[src/rtl/core_pkg.sv]
// Shared RV32I core definitions: memory access size encodings, memory-stage state
// encoding and the access legality check.
package core_pkg;

  localparam logic [2:0] MEM_BYTE  = 3'b000;
  localparam logic [2:0] MEM_HALF  = 3'b001;
  localparam logic [2:0] MEM_WORD  = 3'b010;
  localparam logic [2:0] MEM_UBYTE = 3'b100;
  localparam logic [2:0] MEM_UHALF = 3'b101;

  typedef enum logic [1:0] {
    IDLE = 2'd0,
    REQ  = 2'd1,
    RESP = 2'd2,
    DONE = 2'd3
  } mau_state_e;

  // Unsigned sizes exist only for loads; halves need even and words need 4-byte alignment.
  function automatic logic mem_legal(input logic is_store, input logic [2:0] func3,
                                     input logic [1:0] addr_lo);
    logic ok;
    case (func3)
      MEM_BYTE:  ok = 1'b1;
      MEM_HALF:  ok = ~addr_lo[0];
      MEM_WORD:  ok = (addr_lo == 2'b00);
      MEM_UBYTE: ok = ~is_store;
      MEM_UHALF: ok = ~is_store & ~addr_lo[0];
      default:   ok = 1'b0;
    endcase
    return ok;
  endfunction

endpackage

[src/rtl/mem_access_unit_if.sv]
// Request/grant/response data-memory port. master = access unit, slave = memory.
interface mem_access_unit_if;
  logic        dm_req;
  logic        dm_we;
  logic [31:0] dm_addr;
  logic [3:0]  dm_wstrb;
  logic [31:0] dm_wdata;
  logic        dm_gnt;
  logic        dm_rvalid;
  logic [31:0] dm_rdata;

  modport master (
    output dm_req, dm_we, dm_addr, dm_wstrb, dm_wdata,
    input  dm_gnt, dm_rvalid, dm_rdata
  );

  modport slave (
    input  dm_req, dm_we, dm_addr, dm_wstrb, dm_wdata,
    output dm_gnt, dm_rvalid, dm_rdata
  );
endinterface

[src/rtl/mem_access_unit_store_lane_gen.sv]
// Store byte-strobe and lane-replicated write data from the low address bits and size.
module store_lane_gen
  import core_pkg::*;
(
  input  logic [1:0]  addr_lo,
  input  logic [2:0]  func3,
  input  logic [31:0] wdata,
  output logic [3:0]  wstrb,
  output logic [31:0] lane_data
);

  always_comb begin
    wstrb     = '0;
    lane_data = wdata;
    case (func3)
      MEM_BYTE: begin
        wstrb     = 4'b0001 << addr_lo;
        lane_data = {4{wdata[7:0]}};
      end
      MEM_HALF: begin
        wstrb     = 4'b0011 << addr_lo;
        lane_data = {2{wdata[15:0]}};
      end
      MEM_WORD: wstrb = '1;
      default: ;
    endcase
  end

endmodule

[src/rtl/mem_access_unit.sv]
// Memory-stage access unit: one load/store per transaction onto the data-memory port,
// load data returned right-aligned and size-masked, illegal accesses faulted locally.
module mem_access_unit
  import core_pkg::*;
(
  input  logic                      clk,
  input  logic                      rst_n,
  input  logic                      ex_valid,
  output logic                      ex_ready,
  input  logic                      ex_is_load,
  input  logic                      ex_is_store,
  input  logic [31:0]               ex_addr,
  input  logic [2:0]                ex_func3,
  input  logic [31:0]               ex_wdata,
  mem_access_unit_if.master         dm,
  output logic                      wb_valid,
  output logic [31:0]               wb_data,
  output logic [2:0]                wb_func3,
  output logic                      wb_fault,
  output logic                      stall
);

  mau_state_e  state_q, state_d;
  logic [1:0]  addr_lo_q, addr_lo_d;
  logic        is_store_q, is_store_d;
  logic        req_q, req_d, we_q, we_d;
  logic [31:0] addr_q, addr_d, wdata_q, wdata_d;
  logic [3:0]  wstrb_q, wstrb_d;
  logic        wbv_q, wbv_d, fault_q, fault_d;
  logic [31:0] wbd_q, wbd_d;
  logic [2:0]  f3_q, f3_d;

  logic [3:0]  lane_strb;
  logic [31:0] lane_data;
  logic [31:0] rshift;
  logic [31:0] load_aligned;
  logic        legal;

  store_lane_gen u_lane (
    .addr_lo   (ex_addr[1:0]),
    .func3     (ex_func3),
    .wdata     (ex_wdata),
    .wstrb     (lane_strb),
    .lane_data (lane_data)
  );

  // A malformed op type (neither or both of load/store) faults like a bad size.
  assign legal = (ex_is_load ^ ex_is_store) & mem_legal(ex_is_store, ex_func3, ex_addr[1:0]);

  assign rshift = dm.dm_rdata >> {addr_lo_q, 3'b000};

  always_comb begin
    case (f3_q[1:0])
      2'b00:   load_aligned = {24'd0, rshift[7:0]};
      2'b01:   load_aligned = {16'd0, rshift[15:0]};
      default: load_aligned = rshift;
    endcase
  end

  always_comb begin
    state_d    = state_q;
    addr_lo_d  = addr_lo_q;
    is_store_d = is_store_q;
    req_d      = req_q;
    we_d       = we_q;
    addr_d     = addr_q;
    wdata_d    = wdata_q;
    wstrb_d    = wstrb_q;
    wbv_d      = wbv_q;
    fault_d    = fault_q;
    wbd_d      = wbd_q;
    f3_d       = f3_q;
    ex_ready   = (state_q == IDLE);
    stall      = (state_q == REQ) || (state_q == RESP) || ((state_q == IDLE) && ex_valid);

    case (state_q)
      IDLE: if (ex_valid) begin
        addr_lo_d  = ex_addr[1:0];
        is_store_d = ex_is_store;
        f3_d       = ex_func3;
        if (legal) begin
          state_d = REQ;
          req_d   = 1'b1;
          we_d    = ex_is_store;
          addr_d  = {ex_addr[31:2], 2'b00};
          wstrb_d = ex_is_store ? lane_strb : 4'b0000;
          wdata_d = ex_is_store ? lane_data : 32'd0;
        end else begin
          state_d = DONE;
          wbv_d   = 1'b1;
          fault_d = 1'b1;
          wbd_d   = '0;
        end
      end
      REQ: if (dm.dm_gnt) begin
        req_d   = 1'b0;
        we_d    = 1'b0;
        wstrb_d = '0;
        if (is_store_q) begin
          state_d = DONE;
          wbv_d   = 1'b1;
          fault_d = 1'b0;
          wbd_d   = '0;
        end else begin
          state_d = RESP;
        end
      end
      RESP: if (dm.dm_rvalid) begin
        state_d = DONE;
        wbv_d   = 1'b1;
        fault_d = 1'b0;
        wbd_d   = load_aligned;
      end
      DONE: begin
        state_d = IDLE;
        wbv_d   = 1'b0;
        fault_d = 1'b0;
      end
      default: state_d = IDLE;
    endcase
  end

  always_ff @(posedge clk or negedge rst_n) begin
    if (!rst_n) begin
      state_q    <= IDLE;
      addr_lo_q  <= '0;
      is_store_q <= 1'b0;
      req_q      <= 1'b0;
      we_q       <= 1'b0;
      addr_q     <= '0;
      wdata_q    <= '0;
      wstrb_q    <= '0;
      wbv_q      <= 1'b0;
      fault_q    <= 1'b0;
      wbd_q      <= '0;
      f3_q       <= '0;
    end else begin
      state_q    <= state_d;
      addr_lo_q  <= addr_lo_d;
      is_store_q <= is_store_d;
      req_q      <= req_d;
      we_q       <= we_d;
      addr_q     <= addr_d;
      wdata_q    <= wdata_d;
      wstrb_q    <= wstrb_d;
      wbv_q      <= wbv_d;
      fault_q    <= fault_d;
      wbd_q      <= wbd_d;
      f3_q       <= f3_d;
    end
  end

  assign dm.dm_req   = req_q;
  assign dm.dm_we    = we_q;
  assign dm.dm_addr  = addr_q;
  assign dm.dm_wstrb = wstrb_q;
  assign dm.dm_wdata = wdata_q;
  assign wb_valid    = wbv_q;
  assign wb_data     = wbd_q;
  assign wb_func3    = f3_q;
  assign wb_fault    = fault_q;

endmodule

[src/flat_wrapper.sv]
// flat-port wrapper written by rule: the top's interface ports become plain ports
module mem_access_unit_flat import core_pkg::*;
  (clk, rst_n, ex_valid, ex_ready, ex_is_load, ex_is_store, ex_addr, ex_func3, ex_wdata, wb_valid, wb_data, wb_func3, wb_fault, stall, dm_dm_req, dm_dm_we, dm_dm_addr, dm_dm_wstrb, dm_dm_wdata, dm_dm_gnt, dm_dm_rvalid, dm_dm_rdata);
  mem_access_unit_if dm_i ();
  input  logic clk;
  input  logic rst_n;
  input  logic ex_valid;
  output logic ex_ready;
  input  logic ex_is_load;
  input  logic ex_is_store;
  input  logic [31:0] ex_addr;
  input  logic [2:0] ex_func3;
  input  logic [31:0] ex_wdata;
  output logic wb_valid;
  output logic [31:0] wb_data;
  output logic [2:0] wb_func3;
  output logic wb_fault;
  output logic stall;
  output wire logic [$bits(dm_i.dm_req)-1:0] dm_dm_req;
  output wire logic [$bits(dm_i.dm_we)-1:0] dm_dm_we;
  output wire logic [$bits(dm_i.dm_addr)-1:0] dm_dm_addr;
  output wire logic [$bits(dm_i.dm_wstrb)-1:0] dm_dm_wstrb;
  output wire logic [$bits(dm_i.dm_wdata)-1:0] dm_dm_wdata;
  input wire logic [$bits(dm_i.dm_gnt)-1:0] dm_dm_gnt;
  input wire logic [$bits(dm_i.dm_rvalid)-1:0] dm_dm_rvalid;
  input wire logic [$bits(dm_i.dm_rdata)-1:0] dm_dm_rdata;
  assign dm_dm_req = dm_i.dm_req;
  assign dm_dm_we = dm_i.dm_we;
  assign dm_dm_addr = dm_i.dm_addr;
  assign dm_dm_wstrb = dm_i.dm_wstrb;
  assign dm_dm_wdata = dm_i.dm_wdata;
  assign dm_i.dm_gnt = dm_dm_gnt;
  assign dm_i.dm_rvalid = dm_dm_rvalid;
  assign dm_i.dm_rdata = dm_dm_rdata;
  mem_access_unit u_core (.clk(clk), .rst_n(rst_n), .ex_valid(ex_valid), .ex_ready(ex_ready), .ex_is_load(ex_is_load), .ex_is_store(ex_is_store), .ex_addr(ex_addr), .ex_func3(ex_func3), .ex_wdata(ex_wdata), .dm(dm_i), .wb_valid(wb_valid), .wb_data(wb_data), .wb_func3(wb_func3), .wb_fault(wb_fault), .stall(stall));
endmodule
[config.mk]
export PLATFORM = ihp-sg13g2
export DESIGN_NAME = mem_access_unit_flat
export DESIGN_NICKNAME = d
export VERILOG_FILES = /design/src/rtl/core_pkg.sv /design/src/rtl/mem_access_unit_if.sv /design/src/rtl/mem_access_unit_store_lane_gen.sv /design/src/rtl/mem_access_unit.sv /design/src/flat_wrapper.sv
export SDC_FILE = /design/constraint.sdc
export NUM_CORES = 1
export LEC_CHECK = 0
export BUFFER_PORTS_ARGS = -buffer_cell sg13g2_buf_1
export CELL_PAD_IN_SITES_DETAIL_PLACEMENT = 1
export CELL_PAD_IN_SITES_GLOBAL_PLACEMENT = 2
export CORE_ASPECT_RATIO = 0.8
export CORE_MARGIN = 20
export CORE_UTILIZATION = 31
export CTS_BUF_LIST = sg13g2_buf_8
export CTS_CLUSTER_SIZE = 5
export DETAILED_ROUTE_END_ITERATION = 10
export GPL_TIMING_DRIVEN = 0
export PLACE_DENSITY_LB_ADDON = 0.05
export SYNTH_ARGS = -nofsm -noshare
export SYNTH_HDL_FRONTEND = slang
export SYNTH_SLANG_ARGS = --single-unit
[constraint.sdc]
create_clock -name clk -period 0.95 [get_ports clk]
set_input_delay 0.0475 -clock clk [delete_from_list [all_inputs] [get_ports clk]]
set_output_delay 0.0475 -clock clk [all_outputs]
set_load 0.05 [all_outputs]
==> run metrics, run 1 <==
status finished with violations; failing checks max-fanout violations, negative setup slack; commonest cells in the netlist mux2_1 (117), dfrbpq_1 (110), inv_1 (41), and2_1 (39), o21ai_1 (38); Layout Cells excl Fill 854; core area 32,200 um2; share of layout cells above drive strength 1 13.8%; Die Width between 200 and 250 um; largest family of logic cells by synthesized area multiplexers; ant diodes 0; full die area about 49,000 um2; top cell type by total area after synthesis dfrbpq_1; row count 42; Clock Skew 0.00581 ns; post-synthesis mux area share 20.8%; Post-route DRC 0; Vias 4,782; Metal4 wire len 437 um; Total Power 21,200 uW; Crit path largest cell delay around 0.2 ns; WS Path Type flop to flop; worst vdd ir around 28,000 uV; top cell type's share of synthesized area 52.8%; Yosys reg bits 110; slew margin rel. approximately nine tenths; CTS max path bufs 2; hold_sp dm_dm_rdata[28]; largest net degree at the start of global routing 17; CTS root buf buf_8; IO Pins 215; HPWL reported at the end of detailed placement 23.7 mm; WL Metal3 14.5 mm; initial antenna violation count 0; crit-path leading delay family buffers and inverters; clock slew at reported path FFs 0.04 ns; Filler Cells Inserted 2,131; Design Area, Final 14,500 um2; Final Setup Violations 96; DR WL/cell 35.9 um; fin nets 960; compound-cell area share of the yosys netlist 6.45%; synthesized instance count 508; global route overflow 0; Final Cycle Share 115%; synth unique cells 30; Synth area leaders dfrbpq_1 (53%), mux2_1 (21%), and2_1 (3.5%); crit path DAT 1.19 ns; WL final 30.7 mm; Syn-to-layout area delta 42.3%; worst r2r path cells 8; Simple-Gate Fraction of Synth Area 12.1%; Avg Vias per Cell 5.60; Synth Area per Inst roughly 20 um2; unrepaired setup endpoints after global routing true; Hold Path Class input port to flop; hold endpoint u_core.wb_data[28]; initial drt markers 147; Hold Fails Final Rpt 0; Ys Warns 1; number of global-route vias before repair roughly 5,500; FF-to-FF Start u_core.state_q[0]; most frequent CP cell buf_16; Starting Density 31.8%; RD Place Congestion 0.521; first-pass GRT wire length 44.7 mm; Placed Area 12,100 um2; CP Launch Type flop; CP bufs+invs 4; P_leak 1.16 uW; power density cells between 1000 and 1500 nW/um2; max_cap viols 0; CTS Buf Count 17; hold path cells 3; Crit-path slowest cell dfrbpq_2; all-layer global routing usage 8.26%; mapped cell area 10,200 um2; CP max FO 8; Slew Viols, Final 0; H-tree Lvls 4; pins over their fanout limit 1; crit end category flop; register area 5390 um2; Critical Path RT 1.05 ns; f_max ~0.92 GHz; CP Cell Sequence nor2_2 > buf_2 > and2_1 > a22oi_1 > buf_8 > buf_16 > buf_16 > o21ai_1; multi-input combinational cell area 4110 um2; Die Y-Extent 202 um; TAP cells 0; IO buf count around 210; Skew-Pair Late Insertion Delay 0.24 ns; post-route worst setup slack -0.140 ns; clock sink total between 100 and 150; ANT nets after route 0; minimum hold slack 0.0180 ns; CTS tree built; most frequent cell after synthesis mux2_1; TritonRoute pass-1 iters 4; post-synthesis sequential area ratio about 53%; Final min period 1.09 ns; placed insts 764; post-synthesis xor/xnor area fraction 0.142%; worst-margin pin slew 0.274 ns; Crit Reg-Reg Endpoint u_core.wb_data[14]; Util after Layout 45.2%; Main synth FF type dfrbpq_1; WL Metal2 15.8 mm; r2r setup slk -0.14 ns; DR top layer Metal5
[logic make-up after synthesis]
family,after synthesis
AO/OA/AOI/OAI,66
XOR/XNOR,1
buffers and inverters,78
flip-flops,110
multiplexers,117
other,1
AND/OR/NAND/NOR,135
[how the worst max path moves through the flow]
stage                                  from                     end  slack (ns)  depth (start not counted)
after CTS                 u_core.state_q[1]       u_core.wb_data[2]       -0.12                          9
after floorplan           u_core.state_q[0]   u_core.dm.dm_addr[24]       -0.22                          8
after global placement                rst_n    u_core.dm.dm_addr[9]       -2.13                          1
after global routing      u_core.state_q[0]      u_core.wb_data[19]       -0.19                          8
final                     u_core.state_q[0]      u_core.wb_data[14]       -0.14                          8
after detailed placement        ex_is_store  u_core.dm.dm_wdata[21]       -1.11                         11
[sequential cells by signal, summed over array words and instances (netlist names)]
| signal | flops |
|---|---|
| u_core.dm.dm_wdata | 32 |
| u_core.is_store_q | 1 |
| u_core.dm.dm_req | 1 |
| u_core.dm.dm_wstrb | 4 |
| u_core.wb_func3 | 3 |
| u_core.state_q | 2 |
| u_core.dm.dm_we | 1 |
| u_core.wb_valid | 1 |
| u_core.wb_data | 32 |
| u_core.wb_fault | 1 |
| u_core.addr_lo_q | 2 |
| u_core.dm.dm_addr | 30 |
[where the power goes]
group	switching [uW]	internal, uW
registers	637	8840
logic	5450	3820
clock network	1170	1310
[layout by cell type, fill, tap and decap left out, drive strengths merged, types with 2 or more instances in the layout]
cell,n
inv,43
tielo,2
o21ai,38
nor2b,5
nand3,17
or4,2
or3,2
and2,39
mux2,117
a221oi,4
or2,11
nand3b,2
nand2b,19
a21o,5
dfrbpq,110
buf,345
nand2,29
a21oi,8
nor3,3
nor2,3
nor4,2
dlygate4sd3,35
a22oi,11
[stage by stage]
| stage | setup slack [ns] | setup TNS (ns) |
|---|---|---|
| final | -0.140 | -8.67 |
| after global routing | -0.195 | -13.93 |
| after CTS | -0.124 | -5.93 |
| after detailed placement | -1.11 | -77.79 |
| after global placement | -2.13 | -247.63 |
| after floorplan | -0.224 | -16.75 |
[worst register-to-register path: cells and delay by family (launching register included)]
family,cells,stage delay (ns)
and+or+nand+nor,2,0.19
DFF,1,0.20
AOI/OAI and AO/OA,2,0.20
buffers and inverters,4,0.37
[layer usage]
layer | vias to the layer above | GRT usage, %
Metal3 | 48 | 14.0
Metal2 | 2224 | 19.3
Metal5 | - | 0
Metal4 | 4 | 0.192
Metal1 | 2506 | -
[what timing repair did]
item | CTS | global route
setup buffers | 35 | 8
hold buffers | 35 | 0
setup endpoints to repair | 118 | 115
pin swaps | 16 | 13
gates resized for setup | 112 | 29
hold endpoints to repair | 35 | 0
[area by class of cell]
type / instances / share of cell area (%)
clock inverters: 2 / 0.0749
repair buffers: 331 / 25.5
flip-flops and latches: 110 / 37.1
multi-input cells: 319 / 28.3
tie cells: 2 / 0.0999
inverters: 41 / 1.55
plain buffers: 32 / 4.58
clock buffers: 17 / 2.76
No activity file was read; power rests on OpenSTA's default activity.
==> run 2, diff against run 1 <==
--- a/config.mk
+++ b/config.mk
@@ -10,7 +10,7 @@
 export CELL_PAD_IN_SITES_GLOBAL_PLACEMENT = 2
 export CORE_ASPECT_RATIO = 0.8
 export CORE_MARGIN = 20
-export CORE_UTILIZATION = 31
+export CORE_UTILIZATION = 32
 export CTS_BUF_LIST = sg13g2_buf_8
 export CTS_CLUSTER_SIZE = 5
 export DETAILED_ROUTE_END_ITERATION = 10
@@ -18,4 +18,5 @@
 export PLACE_DENSITY_LB_ADDON = 0.05
 export SYNTH_ARGS = -nofsm -noshare
 export SYNTH_HDL_FRONTEND = slang
+export SYNTH_HIERARCHICAL = 1
 export SYNTH_SLANG_ARGS = --single-unit
==> run metrics, run 2 <==
initial drt markers 193 (+31%); Filler Cells Inserted 2,096 (-1.6%); first-pass GRT wire length 48.1 mm (+7.7%); Skew-Pair Late Insertion Delay 0.25 ns (about the same); mapped cell area 10,500 um2 (+3.3%); unrepaired setup endpoints after global routing true; CP bufs+invs 6 (+2); Slew Viols, Final 0 (unchanged); Synth area leaders dfrbpq_1 (51%), mux2_1 (19%), and2_1 (3.8%); TritonRoute pass-1 iters 4 (unchanged); status finished with violations; dpl ws -0.961 ns (+0.153 ns); synthesized instance count 529 (+4.1%); Hold Fails Final Rpt 0 (unchanged); Ys Warns 5 (+4); top cell type's share of synthesized area 51.1% (-1.7 points); commonest cells in the netlist dfrbpq_1 (110), mux2_1 (108), and2_1 (44), o21ai_1 (30), nand2_1 (25); worst-margin pin slew 0.411 ns (+0.137 ns); Synth Area per Inst 19.9 um2 (-0.80%); clock group share of total power 11.8% (about the same); CTS tree built; Final min period 1.30 ns (+0.207 ns); Yosys reg bits 110 (unchanged); Main synth FF type dfrbpq_1; pins over their fanout limit 1 (unchanged); core area 32,200 um2 (unchanged); sw frac 34.9% (+0.73 points); top cell type by total area after synthesis dfrbpq_1; r2r setup slk -0.35 ns (-0.21 ns); Starting Density 32.8% (+1.0 points); largest net degree at the start of global routing 17 (unchanged); WL final 33.2 mm (+8.2%); CTS root buf buf_8; initial antenna violation count 0 (unchanged); CP Cell Sequence buf_8 > buf_16 > nand3b_1 > buf_1 > o21ai_1 > buf_2 > buf_8 > buf_16 > nand3_1 > o21ai_1; HPWL reported at the end of detailed placement 26.0 mm (+9.6%); Die Y-Extent 202 um (about the same); crit end category flop; share of layout cells above drive strength 1 16.4% (+2.6 points); Syn-to-layout area delta 45.5%; global route overflow 0 (unchanged); clock sink total 110 (unchanged); clock slew at reported path FFs 0.04 ns (about the same); Final Cycle Share 136% (+22 points); P_leak 1.12 uW (-3.5%); sequential power share 42.9% (-1.7 points); CTS max path bufs 2 (unchanged); Hold Path Class input port to flop; Vias 5,203 (+8.8%); synth unique cells 34 (+13%); CTS Buf Count 17 (unchanged); DR WL/cell 36.6 um (+1.9%); all-layer global routing usage 8.80% (+0.54 points); full die area 49,200 um2 (about the same); IO buf count 210 (+0.96%); most frequent cell after synthesis dfrbpq_1; Crit-path slowest cell dfrbpq_2; Total Power 22,100 uW (+4.2%); Critical Path RT 1.07 ns (+0.02 ns); Clock Skew 0.00904 ns (+0.00323 ns); Post-route DRC 0 (unchanged); WS Path Type flop to flop; H-tree Lvls 4 (unchanged); crit-path leading delay family buffers and inverters; Layout Cells excl Fill 907 (+6.2%); f_max 0.772 GHz (-16%); power density cells 1440 nW/um2 (-1.3%); commonest non-fill, non-tap cell in the layout buf_1; minimum hold slack 0.0329 ns (+0.0150 ns); slew margin rel. 83.6% (-5.5 points); worst vdd ir 20,400 uV (-26%); CP Launch Type flop; row count 42 (unchanged); CP max FO 7 (-1); Final Setup Violations 107 (+11%); ANT nets after route 0 (unchanged); Avg Vias per Cell 5.74 (+2.4%); failing checks max-fanout violations, negative setup slack; P_int 14,400 uW (+3.1%); commonest cells after routing, fill and taps aside buf_1 (274), mux2_1 (108), dfrbpq_1 (107); IO Pins 215 (unchanged); post-route worst setup slack -0.346 ns (-0.207 ns); number of global-route vias before repair 6,027 (+10%); Crit path largest cell delay 0.20 ns (about the same); fin nets 1,000 (+4.2%); TAP cells 0 (unchanged); placed insts 790 (+3.4%); Comb pwr share 45.3% (+1.7 points); post-synthesis sequential area ratio 51.1% (-1.7 points); max_cap viols 0 (unchanged); Die Width 243 um (about the same); ant diodes 0 (unchanged); RD Place Congestion 0.540 (+3.8%); switching pwr 7730 uW (+6.5%); crit path DAT 1.42 ns (+0.23 ns)
-- run 2: cell count changes in the layout (fill, tap and decap cells not counted), sizes merged, moves of 9 or more --
cell,before,now
buf,345,385
and3,0,9
nor2b,5,14
inv,43,22
a21oi,8,24
nand2b,19,2
nor2,3,23
-- run 2: area by class of cell --
cell class                 count  area, um2  area share, %
sequential                   110       5390           35.1
multi-input combinational    357       4490           29.2
timing repair buffer         352       4120           26.8
buffer                        47        802           5.22
clock buffer                  17        401           2.61
clock inverter                15       81.6          0.532
inverter                       7       50.8          0.331
tie                            2       14.5         0.0946
-- run 2: worst min-delay path: cells and delay by family --
kind                   cells  cell delay, ns
AOI/OAI and AO/OA          1            0.06
buffers and inverters      1            0.08
and+or+nand+nor            1            0.05
-- run 2: final timing paths --
check | startpoint | end | cells past startpoint
max in group asynchronous | rst_n | u_core/wb_data[12] | 4
min reg2reg | u_core/wb_data[23] | u_core/wb_data[23] | 2
max reg2reg | u_core/state_q[0] | u_core/wb_data[18] | 10
min in group asynchronous | rst_n | u_core/dm.dm_wdata[3] | 2
min | dm_dm_rdata[31] | u_core/wb_data[31] | 3
max | u_core/state_q[0] | u_core/wb_data[18] | 10
-- run 2: timing repair --
action / CTS / global route
hold endpoints to repair: 31 / 0
resized for setup: 145 / 56
hold buffers: 31 / 0
pin swaps: 21 / 17
endpoints found under the setup margin: 125 / 119
setup buffers: 50 / 25
-- run 2: per-stage QoR --
| stage | utilization (%) | setup TNS (ns) | instance area (um2) |
|---|---|---|---|
| 6_report | 47.7 | -21.54 | 15400 |
| 5_1_grt | 47.7 | -24.81 | 15400 |
| 4_1_cts | 46.4 | -14.77 | 14900 |
| 3_5_place_dp | 38.9 | -64.12 | 12500 |
| 3_3_place_gp | 37.8 | -253.55 | 12100 |
| 2_1_floorplan | - | -12.77 | 10600 |
-- run 2: power groups by stage --
stage / Sequential [uW] / Combinational (uW) / Clock, uW
4_1_cts: 9520 / 9650 / 2680
3_5_place_dp: 9560 / 8080 / 0
2_1_floorplan: 12200 / 2930 / 0
3_3_place_gp: 9550 / 7830 / 0
6_report: 9500 / 10000 / 2610
5_1_grt: 9640 / 10600 / 2840
-- run 2: cell families after synthesis --
kind of cell    after synthesis  share of synthesized area (%)
simple gates                157                           13.6
mux                         117                           20.3
flops                       110                           51.1
compound gates               83                           8.06
buf+inv                      61                           6.95
other cells                   1                         0.0688
-- run 2: per-layer routing --
layer | wire, um | GRT usage [%] | vias up
Metal5 | 0 | 0 | -
Metal4 | 372 | 0.0523 | 0
Metal3 | 16200 | 15.6 | 49
Metal2 | 16600 | 20.0 | 2475
Metal1 | - | - | 2679
==> run 3, diff against run 2 <==
--- a/config.mk
+++ b/config.mk
@@ -16,6 +16,7 @@
 export DETAILED_ROUTE_END_ITERATION = 10
 export GPL_TIMING_DRIVEN = 0
 export PLACE_DENSITY_LB_ADDON = 0.05
+export RECOVER_POWER = 50
 export SYNTH_ARGS = -nofsm -noshare
 export SYNTH_HDL_FRONTEND = slang
 export SYNTH_HIERARCHICAL = 1
==> run metrics, run 3 (synthesis gave the netlist of run 2 again) <==
Clock Skew 0.00904 ns (-0.00000208 ns); ANT nets after route 0 (unchanged); CP bufs+invs 6 (unchanged); share of layout cells above drive strength 1 16.3% (-0.11 points); DR WL/cell 36.6 um (about the same); clock sink total 110 (unchanged); pins over their fanout limit 1 (unchanged); hold_sp dm_dm_rdata[31]; r2r setup slk -0.35 ns (about the same); Vias 5,203 (unchanged); unrepaired setup endpoints after global routing true; largest net degree at the start of global routing 17 (unchanged); IO buf count 210 (unchanged); Final min period 1.30 ns (+0.0000700 ns); Crit-path slowest cell dfrbpq_2; crit end category flop; Hold Path Class input port to flop; worst-margin pin slew 0.411 ns (unchanged); initial antenna violation count 0 (unchanged); CTS max path bufs 2 (unchanged); Final Cycle Share 136% (about the same); power density cells 1440 nW/um2 (about the same); Total Power 22,100 uW (about the same); TritonRoute pass-1 iters 4 (unchanged); max_cap viols 0 (unchanged); Final Setup Violations 107 (unchanged); Crit Reg-Reg Endpoint u_core/wb_data[18]; Crit path largest cell delay 0.20 ns (about the same); row count 42 (unchanged); Avg Vias per Cell 5.74 (unchanged); Syn-to-layout area delta 45.5% (about the same); initial drt markers 193 (unchanged); Util after Layout 47.7% (about the same); commonest cells after routing, fill and taps aside buf_1 (275), mux2_1 (108), dfrbpq_1 (107); commonest non-fill, non-tap cell in the layout buf_1; HPWL reported at the end of detailed placement 26.0 mm (unchanged); IO Pins 215 (unchanged); WL final 33.2 mm (about the same); all-layer global routing usage 8.80% (unchanged); slew margin rel. 83.6% (unchanged); Die Y-Extent 202 um (unchanged); hold endpoint u_core/wb_data[31]; FF-to-FF Start u_core/state_q[0]; CP max FO 7 (unchanged); Starting Density 32.8% (unchanged); WS Path Type flop to flop; status finished with violations; ant diodes 0 (unchanged); CP Launch Type flop; full die area 49,200 um2 (unchanged); clock slew at reported path FFs 0.04 ns (about the same); first-pass GRT wire length 48.1 mm (unchanged); Die Width 243 um (unchanged); RD Place Congestion 0.540 (unchanged); f_max 0.771 GHz (about the same); switching pwr 7730 uW (about the same); global route overflow 0 (unchanged); clock group share of total power 11.8% (about the same); Hold Fails Final Rpt 0 (unchanged); CTS Buf Count 17 (unchanged); sw frac 34.9% (about the same); sequential power share 42.9% (about the same); hold path cells 3 (unchanged); H-tree Lvls 4 (unchanged); Post-route DRC 0 (unchanged); core area 32,200 um2 (unchanged); Slew Viols, Final 0 (unchanged); worst r2r path cells 10 (unchanged); P_leak 1.12 uW (about the same); Skew-Pair Late Insertion Delay 0.25 ns (about the same); post-route worst setup slack -0.346 ns (-0.0000700 ns); crit-path leading delay family buffers and inverters; CP Cell Sequence buf_8 > buf_16 > nand3b_1 > buf_1 > o21ai_1 > buf_2 > buf_8 > buf_16 > nand3_1 > o21ai_1; CTS tree built; Comb pwr share 45.3% (about the same); worst vdd ir 20,400 uV (about the same); number of global-route vias before repair 6,027 (unchanged); TAP cells 0 (unchanged); P_int 14,400 uW (about the same); crit path DAT 1.42 ns (about the same); fin nets 1,000 (unchanged); CTS root buf buf_8; Critical Path RT 1.07 ns (about the same); failing checks max-fanout violations, negative setup slack
==> run 3: changes by cell type in the layout (fill, tap and decap cells not counted) <==
cell   delta
buf_2     -1
buf_1     +1
==> run 3: per-stage QoR <==
stage / instances / area [um2] / worst slack (ns) / hold slack (ns) / TNS [ns]
6_report: 907 / 15300 / -0.346 / 0.0330 / -21.54
5_1_grt: 907 / 15300 / -0.370 / 0.0179 / -25.35
4_1_cts: 896 / 14900 / -0.270 / 0.0105 / -14.77
3_5_place_dp: 790 / 12500 / -0.961 / 0.240 / -64.12
3_3_place_gp: 740 / 12100 / -2.11 / 0.240 / -253.55
2_1_floorplan: 530 / 10600 / -0.196 / 0.145 / -12.77
==> run 3: metal layers <==
layer	GRT usage [%]	routed length, um	up-vias
Metal5	0	0	-
Metal4	0.0523	372	0
Metal3	15.6	16200	49
Metal2	20.0	16600	2475
Metal1	-	-	2679
==> run 3: worst max-delay path by stage <==
stage | from | end | slack [ns] | cells past startpoint
finish | u_core/state_q[0] | u_core/wb_data[18] | -0.35 | 10
floorplan | u_core/state_q[0] | u_core/dm.dm_addr[17] | -0.20 | 6
CTS | u_core/state_q[1] | u_core/wb_data[3] | -0.27 | 9
global placement | rst_n | u_core/wb_data[25] | -2.11 | 1
global route | u_core/state_q[0] | u_core/wb_data[31] | -0.37 | 10
detailed placement | ex_func3[2] | u_core/dm.dm_wdata[12] | -0.96 | 11
==> run 3: tightest hold or removal path, stage by stage <==
cell and delay, ns:
buf_1 0.08, nand4_1 0.05, o21ai_1 0.06
==> run 3: layout make-up <==
type / instances / area (um2)
Fill cell: 2096 / 16800
Sequential cell: 110 / 5390
Multi-Input combinational cell: 357 / 4490
Timing Repair Buffer: 352 / 4120
Buffer: 47 / 802
Clock buffer: 17 / 401
Clock inverter: 15 / 81.6
Inverter: 7 / 50.8
Tie cell: 2 / 14.5
==> run 3: power by group through the flow <==
stage | logic [uW] | clock network (uW) | registers (uW)
finish | 10000 | 2610 | 9500
global route | 10600 | 2840 | 9640
CTS | 9650 | 2680 | 9520
detailed placement | 8080 | 0 | 9560
global placement | 7830 | 0 | 9550
floorplan | 2930 | 0 | 12200
==> run 3: what timing repair did <==
item / CTS / global route
setup buffers: 50 / 25
hold buffers: 31 / 0
endpoints found under the hold margin: 31 / 0
resized for setup: 145 / 56
setup endpoints to repair: 125 / 119
pin swaps: 21 / 17
gates cloned: 0 / 0
